--- src/rtl/neuron_mac.sv ---
// neuron_mac: sequential multiply-accumulate stage feeding the leaky ReLU.
// Accepts NUM_INPUTS signed (data, weight) pairs per neuron, adds the bias
// (sampled on the first beat), rounds half-up, saturates to DATA_WIDTH and
// presents one result on a valid/ready output.
//
// Optional feature: define NEURON_MAC_CLEAR_EN to add the synchronous clr input.
//
// Ports:
//   clk, rst                  clock, synchronous active-high reset
//   clr                       (NEURON_MAC_CLEAR_EN only) abort current neuron
//   in_valid/in_ready         input pair handshake
//   in_data, in_weight        signed operands
//   in_bias                   signed bias, used on the first beat only
//   out_valid/out_ready       result handshake
//   out_data, out_sat         rounded/saturated result and clip flag
//
// state   | meaning
// s_idle  | waiting for first pair of a neuron (bias sampled here)
// s_accum | accumulating remaining pairs
// s_round | one cycle: round and saturate the accumulator into out_data
// s_out   | result presented until out_ready
module neuron_mac #(
  parameter int DATA_WIDTH = 16,
  parameter int FRAC_BITS  = 8,
  parameter int NUM_INPUTS = 8,
  parameter int ACC_WIDTH  = 40
) (
  input  logic                         clk,
  input  logic                         rst,
`ifdef NEURON_MAC_CLEAR_EN
  input  logic                         clr,
`endif
  input  logic                         in_valid,
  output logic                         in_ready,
  input  logic signed [DATA_WIDTH-1:0] in_data,
  input  logic signed [DATA_WIDTH-1:0] in_weight,
  input  logic signed [DATA_WIDTH-1:0] in_bias,
  output logic                         out_valid,
  input  logic                         out_ready,
  output logic signed [DATA_WIDTH-1:0] out_data,
  output logic                         out_sat
);

  localparam int CNT_W = $clog2(NUM_INPUTS + 1);
  localparam int RW    = ACC_WIDTH + 1;
  localparam logic [CNT_W-1:0] LAST_BEAT = CNT_W'(NUM_INPUTS - 1);
  localparam logic signed [RW-1:0] HALF =
    {{(RW-1){1'b0}}, 1'b1} << (FRAC_BITS - 1);
  localparam logic signed [RW-1:0] MAXV =
    {{(RW-DATA_WIDTH+1){1'b0}}, {(DATA_WIDTH-1){1'b1}}};
  localparam logic signed [RW-1:0] MINV =
    {{(RW-DATA_WIDTH+1){1'b1}}, {(DATA_WIDTH-1){1'b0}}};

  typedef enum logic [1:0] {s_idle, s_accum, s_round, s_out} state_t;

  state_t                          state, state_nxt;
  logic signed [ACC_WIDTH-1:0]     acc;
  logic        [CNT_W-1:0]         count;
  logic signed [2*DATA_WIDTH-1:0]  prod;
  logic signed [ACC_WIDTH-1:0]     prod_ext;
  logic signed [ACC_WIDTH-1:0]     bias_ext;
  logic signed [RW-1:0]            acc_rnd;
  logic signed [RW-1:0]            r;
  logic                            accept;
  logic                            clr_hit;

`ifdef NEURON_MAC_CLEAR_EN
  assign clr_hit = clr && (state != s_idle);
`else
  assign clr_hit = 1'b0;
`endif

  assign accept   = in_valid && in_ready;
  assign prod     = in_data * in_weight;
  assign prod_ext = {{(ACC_WIDTH-2*DATA_WIDTH){prod[2*DATA_WIDTH-1]}}, prod};
  assign bias_ext = {{(ACC_WIDTH-DATA_WIDTH){in_bias[DATA_WIDTH-1]}}, in_bias} <<< FRAC_BITS;
  // One extra bit so adding the rounding half can never wrap.
  assign acc_rnd  = {acc[ACC_WIDTH-1], acc} + HALF;
  assign r        = acc_rnd >>> FRAC_BITS;

  // state register
  always_ff @(posedge clk) begin
    if (rst) state <= s_idle;
    else     state <= state_nxt;
  end

  // next-state logic
  always_comb begin
    state_nxt = state;
    case (state)
      s_idle:  if (accept) state_nxt = (NUM_INPUTS == 1) ? s_round : s_accum;
      s_accum: if (accept && count == LAST_BEAT) state_nxt = s_round;
      s_round: state_nxt = s_out;
      s_out:   if (out_ready) state_nxt = s_idle;
      default: state_nxt = s_idle;
    endcase
    if (clr_hit) state_nxt = s_idle;
  end

  // output decode; rst gating keeps both handshakes low in the reset cycle
  always_comb begin
    in_ready  = 1'b0;
    out_valid = 1'b0;
    if (!rst) begin
      case (state)
        s_idle, s_accum: in_ready  = !clr_hit;
        s_out:           out_valid = 1'b1;
        default: ;
      endcase
    end
  end

  // datapath
  always_ff @(posedge clk) begin
    if (rst) begin
      acc      <= '0;
      count    <= '0;
      out_data <= '0;
      out_sat  <= 1'b0;
    end else if (clr_hit) begin
      acc   <= '0;
      count <= '0;
    end else begin
      case (state)
        s_idle: if (accept) begin
          acc   <= bias_ext + prod_ext;
          count <= CNT_W'(1);
        end
        s_accum: if (accept) begin
          acc   <= acc + prod_ext;
          count <= count + CNT_W'(1);
        end
        s_round: begin
          if (r > MAXV) begin
            out_data <= {1'b0, {(DATA_WIDTH-1){1'b1}}};
            out_sat  <= 1'b1;
          end else if (r < MINV) begin
            out_data <= {1'b1, {(DATA_WIDTH-1){1'b0}}};
            out_sat  <= 1'b1;
          end else begin
            out_data <= r[DATA_WIDTH-1:0];
            out_sat  <= 1'b0;
          end
        end
        s_out: if (out_ready) begin
          acc   <= '0;
          count <= '0;
        end
        default: ;
      endcase
    end
  end

endmodule
--- config.mk ---
export PLATFORM = ihp-sg13g2
export DESIGN_NAME = neuron_mac
export DESIGN_NICKNAME = d
export VERILOG_FILES = /design/src/rtl/neuron_mac.sv
export SDC_FILE = /design/constraint.sdc
export NUM_CORES = 1
export LEC_CHECK = 0
export BUFFER_PORTS_ARGS = -buffer_cell sg13g2_buf_2
export CORE_UTILIZATION = 50
export CTS_CLUSTER_DIAMETER = 80
export CTS_CLUSTER_SIZE = 8
export DETAILED_ROUTE_END_ITERATION = 10
export PLACE_DENSITY = 0.63
export SYNTH_ARGS = -nofsm -noshare
export SYNTH_HDL_FRONTEND = slang
export SYNTH_SLANG_ARGS = --single-unit
--- constraint.sdc ---
create_clock -name clk -period 12.7 [get_ports clk]
set_input_delay 1.27 -clock clk [delete_from_list [all_inputs] [get_ports clk]]
set_output_delay 1.27 -clock clk [all_outputs]
set_load 0.01 [all_outputs]
== After elaboration in Yosys (flattened, before gate mapping) ==
Cells that the tools add are included.
Operators by class
  $add $sub $neg: 4
  multiply operators: 1
  $lt $le $gt $ge: 2
  equal/unequal tests: 8
  multiplexer cells: 20
  reductions and logical operators: 7
Operators by type and width (number)
  $mux W40: 3
  $pmux W40 S3: 1
  $add A40 B9 Y41 const B: 1
  $add A40 B32 Y40: 1
  $add A24 B32 Y33: 1
  $gt A33 B16 Y1 const B: 1
  $lt A33 B16 Y1 const B: 1
  $mul A16 B16 Y32: 1
  $mux W16: 2
  $mux W4: 3
  $pmux W4 S3: 1
  $ne A2 B2 Y1 const B: 4
  $pmux W2 S4: 1
  $mux W1: 6
  $mux W2: 3
  $add A4 B1 Y4 const B: 1
  $eq A2 B2 Y1 const B: 2
  $eq A4 B3 Y1 const B: 1
  $reduce_and A4 Y1: 1
  $reduce_and A3 Y1: 1
  $reduce_bool A3 Y1: 1
  $eq A2 B1 Y1 const B: 1
  $logic_and A1 B1 Y1: 2
  $logic_not A2 Y1: 1
  $reduce_or A2 Y1: 1
Word-level totals
  register bits: 63
  input bits: 52
  logic and storage cells: 47

== Longest topological paths before layout ==
Gate-level depths: netlist (run 1).
  word-level depth: 8
  depth in mapped cells: 47
  gate-level depth less buffers: 34

== Least setup slack after synthesis (run 1) ==
Ideal clock, no wire load.
  path type: input -> register
  start point: in in_data[2]
  end point: reg acc[32]
  library setup time: 124 ps
  arrival: 6113 ps
  data required time: 12576 ps
  slack: 6463 ps
  stages on the path: 42
  buffers on the path: 8
  cell sequence: buf_8 buf_8 nand2_1 xor2_1 xnor2_1 o21ai_1 buf_2 a221oi_1 xnor2_1 xnor2_1 xnor2_1 xor2_1 nand3_1 a21o_1 buf_2 xnor2_1 a21oi_1 a22oi_1 (+6 left out) and4_1 o21ai_1 a21o_1 a221oi_1 a21oi_1 o21ai_1 a22oi_1 buf_4 o21ai_1 nand3_1 o21ai_1 a21oi_1 o21ai_1 buf_4 mux2_2 a21o_1 a22oi_1 nor2_2
Between the ends
  cells in the longest elaborated chain, start to end: 4
  elaborated cells between the ends (all ways): 6
  classes of those cells: 2 x add/sub; 1 x mul; 3 x mux
RTL lines
  start, declared: RTL line 35  | input logic signed [DATA_WIDTH-1:0] in_data,
  $mul A16 B16 Y32 (*): RTL line 74  | assign prod = in_data * in_weight;
  $add A40 B32 Y40 / $add A24 B32 Y33 (equally long branches): RTL line 130, 126
  $mux W40, on equally long branches: RTL line 129, 125
  $pmux W40 S3 (*): RTL line 124  | case (state)
  end signal, assigned: RTL line 126  | acc <= bias_ext + prod_ext;
  end signal, assigned: RTL line 130  | acc <= acc + prod_ext;
  end, declared: RTL line 57  | logic signed [ACC_WIDTH-1:0] acc;
Mark *: on every way between the ends. The rest lies on a longest branch, timed or not. The select of a mux whose other input is x is not followed.
A chain may end at the register's enable or synchronous reset.

== Final worst setup path (run 1) ==
  start point: in in_data[2]
  end point: reg acc[34]
The elaborated chain is that of the path after synthesis.

==> results of run 1 <==
## registers in the layout (all words and copies together), names as in the netlist
| register | count |
|---|---|
| out_data | 16 |
| count | 4 |
| out_sat | 1 |
| acc | 40 |
| state | 2 |
## per-stage QoR
step	area [um2]	cells	hold WS, ns
floorplan	39300	3642	0.283
global placement	37500	3527	0.297
detailed placement	37500	3527	0.298
CTS	38200	3545	0.306
global route	38200	3545	0.321
finish	38200	3545	0.306
## per-layer routing
| layer | global-route usage (%) | vias to the layer above | share of wire (%) |
|---|---|---|---|
| Metal1 | - | 11800 | - |
| Metal2 | 27.1 | 10200 | 53 |
| Metal3 | 16.2 | 656 | 42 |
| Metal4 | 0.190 | 7 | 4.5 |
| Metal5 | 0 | - | 0.027 |
## Yosys cell counts (all sizes together)
cell	n	area [um2]
nand2	503	3700
xnor2	463	6720
buf	381	3880
o21ai	348	3160
nor2	307	2250
a21oi	248	2300
xor2	156	2260
a22oi	117	1270
inv	117	648
and2	111	1010
a21o	94	1190
or2	94	853
nand2b	90	816
nand3	84	762
nor3	74	686
nand4	67	729
dfrbpq	63	3090
nor2b	58	526
a221oi	50	726
mux2	47	860
and4	22	319
and3	21	267
nand3b	21	267
nor4	20	218
or3	13	165
or4	10	145
tiehi	1	7.26
## final timing paths
check	cells past startpoint	slack, ns	endpoint
min reg2reg	2	0.31	out_data[10]
max	39	5.15	acc[34]
min	2	0.31	out_data[10]
max reg2reg	34	6.77	acc[34]
## critical path, delay by kind of cell
family | cells | cell delay, ns
XOR/XNOR | 5 | 0.99
AO/OA/AOI/OAI | 18 | 2.99
AND/OR/NAND/NOR | 9 | 1.24
buffers and inverters | 6 | 0.85
multiplexers | 1 | 0.26
## kinds of logic (layout without fill, tap and decap cells)
| kind of cell | after synthesis | after routing | synth area share, % |
|---|---|---|---|
| mux | 47 | 47 | 2.21 |
| flops | 63 | 63 | 7.95 |
| simple gates | 1495 | 1495 | 32.7 |
| xor+xnor | 619 | 619 | 23.1 |
| compound gates | 857 | 857 | 22.3 |
| buf+inv | 498 | 401 | 11.6 |
| other cells | 1 | 63 | 0.0187 |
## layout make-up
type,instances,share of cell area [%]
Inverter,117,1.69
Multi-Input combinational cell,3018,81.6
Timing Repair Buffer,266,5.38
Clock buffer,17,2.02
Tie cell,63,1.20
Sequential cell,63,8.07
Clock inverter,1,0.0142
==> metrics.md, run 1 <==
| Metric | Value |
|---|---|
| Routed len/inst | 22.8 um |
| Sink Count | 63 |
| Max-fanout violation count | 1 |
| Setup Total Neg Slack | 0 ns |
| Post-CTS Setup Bufs | 0 |
| Most common cell after layout, fill and taps aside | nand2_1 |
| Most used cell, CP | o21ai_1 |
| Antenna viol nets, final | 0 |
| Clock skew | 0.00694 ns |
| Clk slew on worst S/H paths | 0.02 ns |
| Netlist Area Pre-Place | 38800 um2 |
| DP Worst Slack | 4.98 ns |
| CTS Hold Buffers Added | 0 |
| Status | complete, but fails checks |
| Commonest non-fill, non-tap cells in the layout | nand2_1, xnor2_1, o21ai_1 |
| Final Cycle Share | 59.5% |
| WL Metal3 | 34100 um |
| Fillers | 4861 |
| DRT iter0 DRCs | 1577 |
| Die Height | 314 um |
| Seq cells post-synth | 63 |
| Post_cts resized | 0 |
| Fin. Hold Viols | 0 |
| Slew @ Worst Pin | 0.528 ns |
| Worst Slack Setup Final | 5.15 ns |
| Vias in the first global route | 21600 |
| Via density | 6.40 |
| Drt pass-1 iters | 5 |
| Area of the multi-input gates | 31200 um2 |
| GP Congestion | 0.487 |
| Ports | 71 |
| Fmax | 132 MHz |
| CP max stage delay | 0.30 ns |
| Via count | 22700 |
| Max Slew Vio Count | 0 |
| Dpl hpwl | 68300 um |
| Max Cap Viol | 0 |
| Crit path required time | 12.79 ns |
| Register area | 3090 um2 |
| Layout area overhead | -1.52% |
| DRC | 0 |
| Setup violations, final | 0 |
| CTS Root Cell | buf_16 |
| CP max FO | 8 |
| TritonCTS clock tree | built |
| Fin nets | 3598 |
| Rows | 73 |
| ANT cells | 0 |
| YS warnings | 1 |
| Total die area | 98400 um2 |
| Clk Latency, worst-skew pair | 0.21 ns |
| GRT Overall Usage | 10.6% |
| Worst hold-check path type | reg2reg |
| Slew HR | 78.9% |
| Die Wd | 314 um |
| Worst setup SP type | input pin |
| Crit path time final | 7.55 ns |
| Ratio of cells with drive above 1 in the final layout | 3.61% |
| Sequential area share after synthesis | 7.95% |
| H-tree depth | 4 |
| Pin count of the biggest net entering global routing | 17 |
| First-pass GRT wire length | 131000 um |
| Post-Syn Instances | 3580 |
| CP Launch Point | in_data[2] |
| Average cell area after synthesis | 10.8 um2 |
| Remaining Overflow, GRT | 0 |
| Slowest CP cell | xnor2_1 |
| CTS buffer count | 17 |
| Core ar. | 76800 um2 |
| Netlist cell types | 38 |
| Endpoint type of the worst setup path | register |
| Starting density of the core | 50.5% |
| Drt total wl | 81000 um |
| Failing checks | fanout limit |
| Initial antenna violation count | 0 |
| Worst EP arrival | 7.65 ns |
| Post-route Metal2 wirelength | 43200 um |
| Worst r2r src | acc[0] |
| Tapcell Cnt | 0 |
| Number of I/O port buffers | 70 |
| Post-layout util | 49.8% |
| Metal4 wire length | 3650 um |
| Hold wc startpoint | out_data[10] |
| CTS max path bufs | 2 |
| Type of the worst setup path | in2reg |
| RSZ-0062 raised after global routing | no |
Power of run 1 is not shown: default switching activity piles up to over one toggle a cycle in this logic, so the estimate is an artifact.
==> run 2: changes to the inputs <==
- clock period: 12.7 -> 7.4 ns (I/O delays scaled with it)
==> metrics.md, run 2 (synthesis gave the netlist of run 1 again) <==
| Metric | Value |
|---|---|
| Status | complete, but fails checks |
| Failing checks | fanout limit |
| Pin count of the biggest net entering global routing | 17 |
| Core ar. | 76800 um2 |
| Fin nets | 3604 |
| Fmax | 147 MHz |
| Max Slew Vio Count | 0 |
| Starting density of the core | 50.5% |
| Antenna viol nets, final | 0 |
| Most used cell, CP | o21ai_1 |
| Slowest CP cell | a221oi_1 |
| Max reg flops | 40 |
| Most common cell after layout, fill and taps aside | nand2_1 |
| ANT cells | 0 |
| Number of I/O port buffers | 70 |
| Sink Count | 63 |
| Clk Latency, worst-skew pair | 0.22 ns |
| CTS Root Cell | buf_16 |
| Post-CTS Setup Bufs | 0 |
| Largest registers | acc x40, out_data x16, count x4 |
| RSZ-0062 raised after global routing | no |
| Dpl hpwl | 68100 um |
| Slew @ Worst Pin | 0.482 ns |
| Max Cap Viol | 0 |
| Depth of the most critical reg-to-reg path | 35 |
| GP Congestion | 0.495 |
| WP depth | 35 |
| DRT iter0 DRCs | 1577 |
| Endpoint type of the worst setup path | register |
| Worst r2r dst | acc[34] |
| Hold wc startpoint | out_data[2] |
| Commonest non-fill, non-tap cells in the layout | nand2_1, xnor2_1, o21ai_1 |
| Fin. Hold Viols | 0 |
| First-pass GRT wire length | 130000 um |
| Type of the worst setup path | in2reg |
| CP max FO | 7 |
| Via count | 22700 |
| Post_cts resized | 0 |
| GRT Overall Usage | 10.5% |
| Max-fanout violation count | 1 |
| Clock skew | 0.0144 ns |
| Internal reg-to-reg setup slack | 1.64 ns |
| Setup Total Neg Slack | 0 ns |
| Total die area | 98400 um2 |
| Rows | 73 |
| CTS Hold Buffers Added | 0 |
| H-tree depth | 4 |
| CP max stage delay | 0.40 ns |
| Top reg by flops | acc |
| Clk slew on worst S/H paths | 0.02 ns |
| Ports | 71 |
| Top delay family on crit path | compound AO/OA/AOI/OAI gates |
| Worst hold-check path type | reg2reg |
| Die Wd | 314 um |
| Setup violations, final | 0 |
| Slew HR | 80.8% |
| Hold Path Sink | out_data[2] |
| Vias in the first global route | 21600 |
| CTS max path bufs | 2 |
| Layout area overhead | -1.40% |
| Worst Path Buf+Inv | 3 |
| Via density | 6.39 |
| Placed cell area | 37500 um2 |
| Post-route cell area | 38300 um2 |
| Post-route Metal2 wirelength | 42600 um |
| TritonCTS clock tree | built |
| Drt pass-1 iters | 5 |
| WL Metal3 | 33600 um |
| Crit path time final | 6.81 ns |
| Die Height | 314 um |
| Final Cycle Share | 92.0% |
| Worst r2r src | acc[0] |
| Routed len/inst | 22.5 um |
| Initial antenna violation count | 0 |
| Metal4 wire length | 3630 um |
| Tapcell Cnt | 0 |
| Ratio of cells with drive above 1 in the final layout | 3.66% |
| CTS buffer count | 17 |
| Worst setup SP type | input pin |
| Crit path required time | 7.49 ns |
| Worst EP arrival | 6.90 ns |
| Hold Crit Depth | 2 |
| DRC | 0 |
| Drt total wl | 79900 um |
| Remaining Overflow, GRT | 0 |
-- run 2: cell count changes in the layout (fill, tap and decap cells not counted), sizes merged --
cell,previous run,this run
buf,283,289
-- run 2: layout make-up --
class	count	area, um2
clock buffer	17	771
clock inverter	1	5.44
fill	4895	38500
multi-input combinational	3018	31200
tie	63	457
sequential	63	3090
inverter	117	648
timing repair buffer	272	2100
-- run 2: layer usage --
| metal | up-vias | part of all wire [%] | GRT usage (%) |
|---|---|---|---|
| Metal5 | - | 0 | 0 |
| Metal4 | 0 | 4.5 | 0.208 |
| Metal3 | 643 | 42 | 16.0 |
| Metal2 | 10200 | 53 | 26.6 |
| Metal1 | 11800 | - | - |
-- run 2: stage by stage --
stage	utilization, %	hold WS (ns)	std cells	worst slack (ns)
6_report	49.8	0.305	3551	0.590
5_1_grt	49.8	0.329	3551	0.0693
4_1_cts	49.8	0.307	3551	0.693
3_5_place_dp	48.8	0.301	3533	0.459
3_3_place_gp	48.8	0.297	3533	0.622
2_1_floorplan	-	0.283	3642	1.69
-- run 2: how the worst max path moves through the flow --
stage               slack, ns      end  startpoint
detailed placement       0.46  acc[34]  in_data[7]
global route             0.07  acc[34]  in_data[7]
floorplan                1.69  acc[32]  in_data[2]
finish                   0.59  acc[34]  in_data[7]
global placement         0.62  acc[34]  in_data[6]
CTS                      0.69  acc[34]  in_data[7]
-- run 2: worst reg2reg max path: cells and delay by family, from the launching register on --
family | cells | stage delay, ns
flops | 1 | 0.28
simple gates | 10 | 1.38
compound gates | 23 | 3.54
mux | 1 | 0.26
buf+inv | 1 | 0.18
Power of run 2 is left out for the same reason.
==> run 3: changes to the inputs <==
- ABC_AREA: default -> 1
- PLACE_DENSITY: 0.63 -> 0.64
==> metrics.md, run 3 <==
| Metric | Value |
|---|---|
| Drt pass-1 iters | 5 |
| Top delay family on crit path | simple AND/OR/NAND/NOR gates |
| Most common cell after layout, fill and taps aside | nand2_1 |
| Clk slew on worst S/H paths | 0.03 ns |
| Max reg flops | 40 |
| First-pass GRT wire length | 98700 um |
| Antenna viol nets, final | 0 |
| Core ar. | 61200 um2 |
| Top reg by flops | acc |
| Post-synthesis compound-gate area fraction | 16.1% |
| Fillers | 3903 |
| RSZ-0062 raised after global routing | no |
| Initial antenna violation count | 0 |
| Number of I/O port buffers | 70 |
| Post-Syn Instances | 2962 |
| Type of the worst setup path | in2reg |
| Rows | 65 |
| Largest registers | acc x40, out_data x16, count x4 |
| Sequential area share after synthesis | 9.92% |
| Synth area leader | xnor2_1 |
| GP Congestion | 0.480 |
| TritonCTS clock tree | built |
| XOR/XNOR Fraction of Synth Area | 25.0% |
| Commonest non-fill, non-tap cells in the layout | nand2_1, inv_1, xnor2_1 |
| Die Height | 284 um |
| CTS Hold Buffers Added | 0 |
| CP max stage delay | 0.26 ns |
| Fin nets | 3139 |
| Worst setup SP type | input pin |
| Ports | 71 |
| Top-count cell post-synth | nand2_1 |
| Slew HR | 83.4% |
| CP max FO | 7 |
| Crit path time final | 5.77 ns |
| Remaining Overflow, GRT | 0 |
| Max-fanout violation count | 1 |
| Post-CTS Setup Bufs | 0 |
| Post_cts resized | 0 |
| Total die area | 80900 um2 |
| Netlist cell types | 35 |
| Vias in the first global route | 17300 |
| Worst Path Buf+Inv | 4 |
| CTS Root Cell | buf_8 |
| Tapcell Cnt | 0 |
| H-tree depth | 4 |
| Clock skew | 0.00654 ns |
| Most used cell, CP | nand2_2 |
| Starting density of the core | 50.8% |
| Worst hold-check path type | reg2reg |
| Fin. Hold Viols | 0 |
| Setup Total Neg Slack | 0 ns |
| Worst EP arrival | 5.94 ns |
| Routed len/inst | 19.5 um |
| Netlist Area Pre-Place | 31100 um2 |
| Slowest CP cell | nand3_1 |
| YS warnings | 1 |
| Mux cell area share after synthesis | 0% |
| Max Cap Viol | 0 |
| Post-synthesis simple-gate area fraction | 37.6% |
| Via density | 5.67 |
| Dpl hpwl | 52300 um |
| Pin count of the biggest net entering global routing | 17 |
| Endpoint type of the worst setup path | register |
| Average cell area after synthesis | 10.5 um2 |
| Post-synth top cells | nand2_1, inv_1, xnor2_1 |
| Via count | 17500 |
| GRT Overall Usage | 9.75% |
| Layout area overhead | 2.99% |
| Synth top area share | 14.2% |
| Final Cycle Share | 77.9% |
| Status | complete, but fails checks |
| Max Slew Vio Count | 0 |
| Ys flop type | dfrbpq_1 |
| Slew @ Worst Pin | 0.416 ns |
| Largest family of logic cells by synthesized area | simple AND/OR/NAND/NOR gates |
| Crit path required time | 7.57 ns |
| Seq cells post-synth | 63 |
| DRC | 0 |
| CTS buffer count | 17 |
| Sink Count | 63 |
| ANT cells | 0 |
| Clk Latency, worst-skew pair | 0.30 ns |
| CTS max path bufs | 2 |
| Fmax | 173 MHz |
| Die Wd | 284 um |
| Failing checks | fanout limit |
| Setup violations, final | 0 |
| Synth area leaders | xnor2_1, nand2_1, xor2_1, dfrbpq_1, a21oi_1 |
| Drt total wl | 60100 um |
| DRT iter0 DRCs | 801 |
| Ratio of cells with drive above 1 in the final layout | 8.30% |
run 3: cell types whose count changed after synthesis, moves of 43 or more:
cell and delta:
a22oi_1 -100, buf_1 -178, inv_1 +205, mux2_1 -43
nand2_1 +45, nand2_2 +108, nand3_1 +74, nand4_1 -56
nor3_1 -50, o21ai_1 -218, or2_1 -83, xnor2_1 -159
xor2_1 +76
run 3: area by class of cell:
type	count	area, um2	share of cell area (%)
timing repair buffer	176	1400	4.38
sequential	63	3090	9.64
multi-input combinational	2433	24500	76.4
tie	63	457	1.43
clock inverter	1	5.44	0.0170
clock buffer	17	749	2.34
inverter	333	1860	5.81
run 3: kinds of logic after synthesis:
kind of cell / after synthesis
AOI/OAI and AO/OA: 498
xor gates and xnor gates: 536
buffers and inverters: 465
DFF: 63
other: 1
and+or+nand+nor: 1399
run 3: worst reg2reg max path, delay by kind of cell, from the launching register on:
kind | cells | stage delay, ns
buffers and inverters | 1 | 0.06
AOI/OAI and AO/OA | 6 | 0.65
DFF | 1 | 0.19
xor gates and xnor gates | 1 | 0.09
and+or+nand+nor | 42 | 3.20
run 3: per-layer routing:
layer   routed length, um  vias to the layer above  GRT usage, %
Metal3              27000                      333          16.4
Metal2              31200                     7641          23.1
Metal5                 40                        -             0
Metal1                  -                     9532             -
Metal4               1850                        2         0.117
run 3: worst paths after layout:
kind              end       start  slack [ns]  cells past startpoint
max           acc[39]  in_data[1]        1.63                     56
min          count[3]    count[3]        0.30                      2
max reg2reg   acc[39]      acc[1]        3.10                     50
min reg2reg  count[3]    count[3]        0.30                      2
run 3: stage by stage:
| step | hold WS, ns | cells | worst slack, ns | cell area [um2] | util [%] |
|---|---|---|---|---|---|
| 6_report | 0.302 | 3086 | 1.63 | 32000 | 52.3 |
| 5_1_grt | 0.327 | 3086 | 0.915 | 32000 | 52.3 |
| 4_1_cts | 0.307 | 3086 | 1.67 | 32000 | 52.3 |
| 3_5_place_dp | 0.299 | 3068 | 1.37 | 31300 | 51.1 |
| 3_3_place_gp | 0.295 | 3068 | 1.53 | 31300 | 51.1 |
| 2_1_floorplan | 0.279 | 3024 | 2.42 | 31500 | - |
Power of run 3 is left out for the same reason.
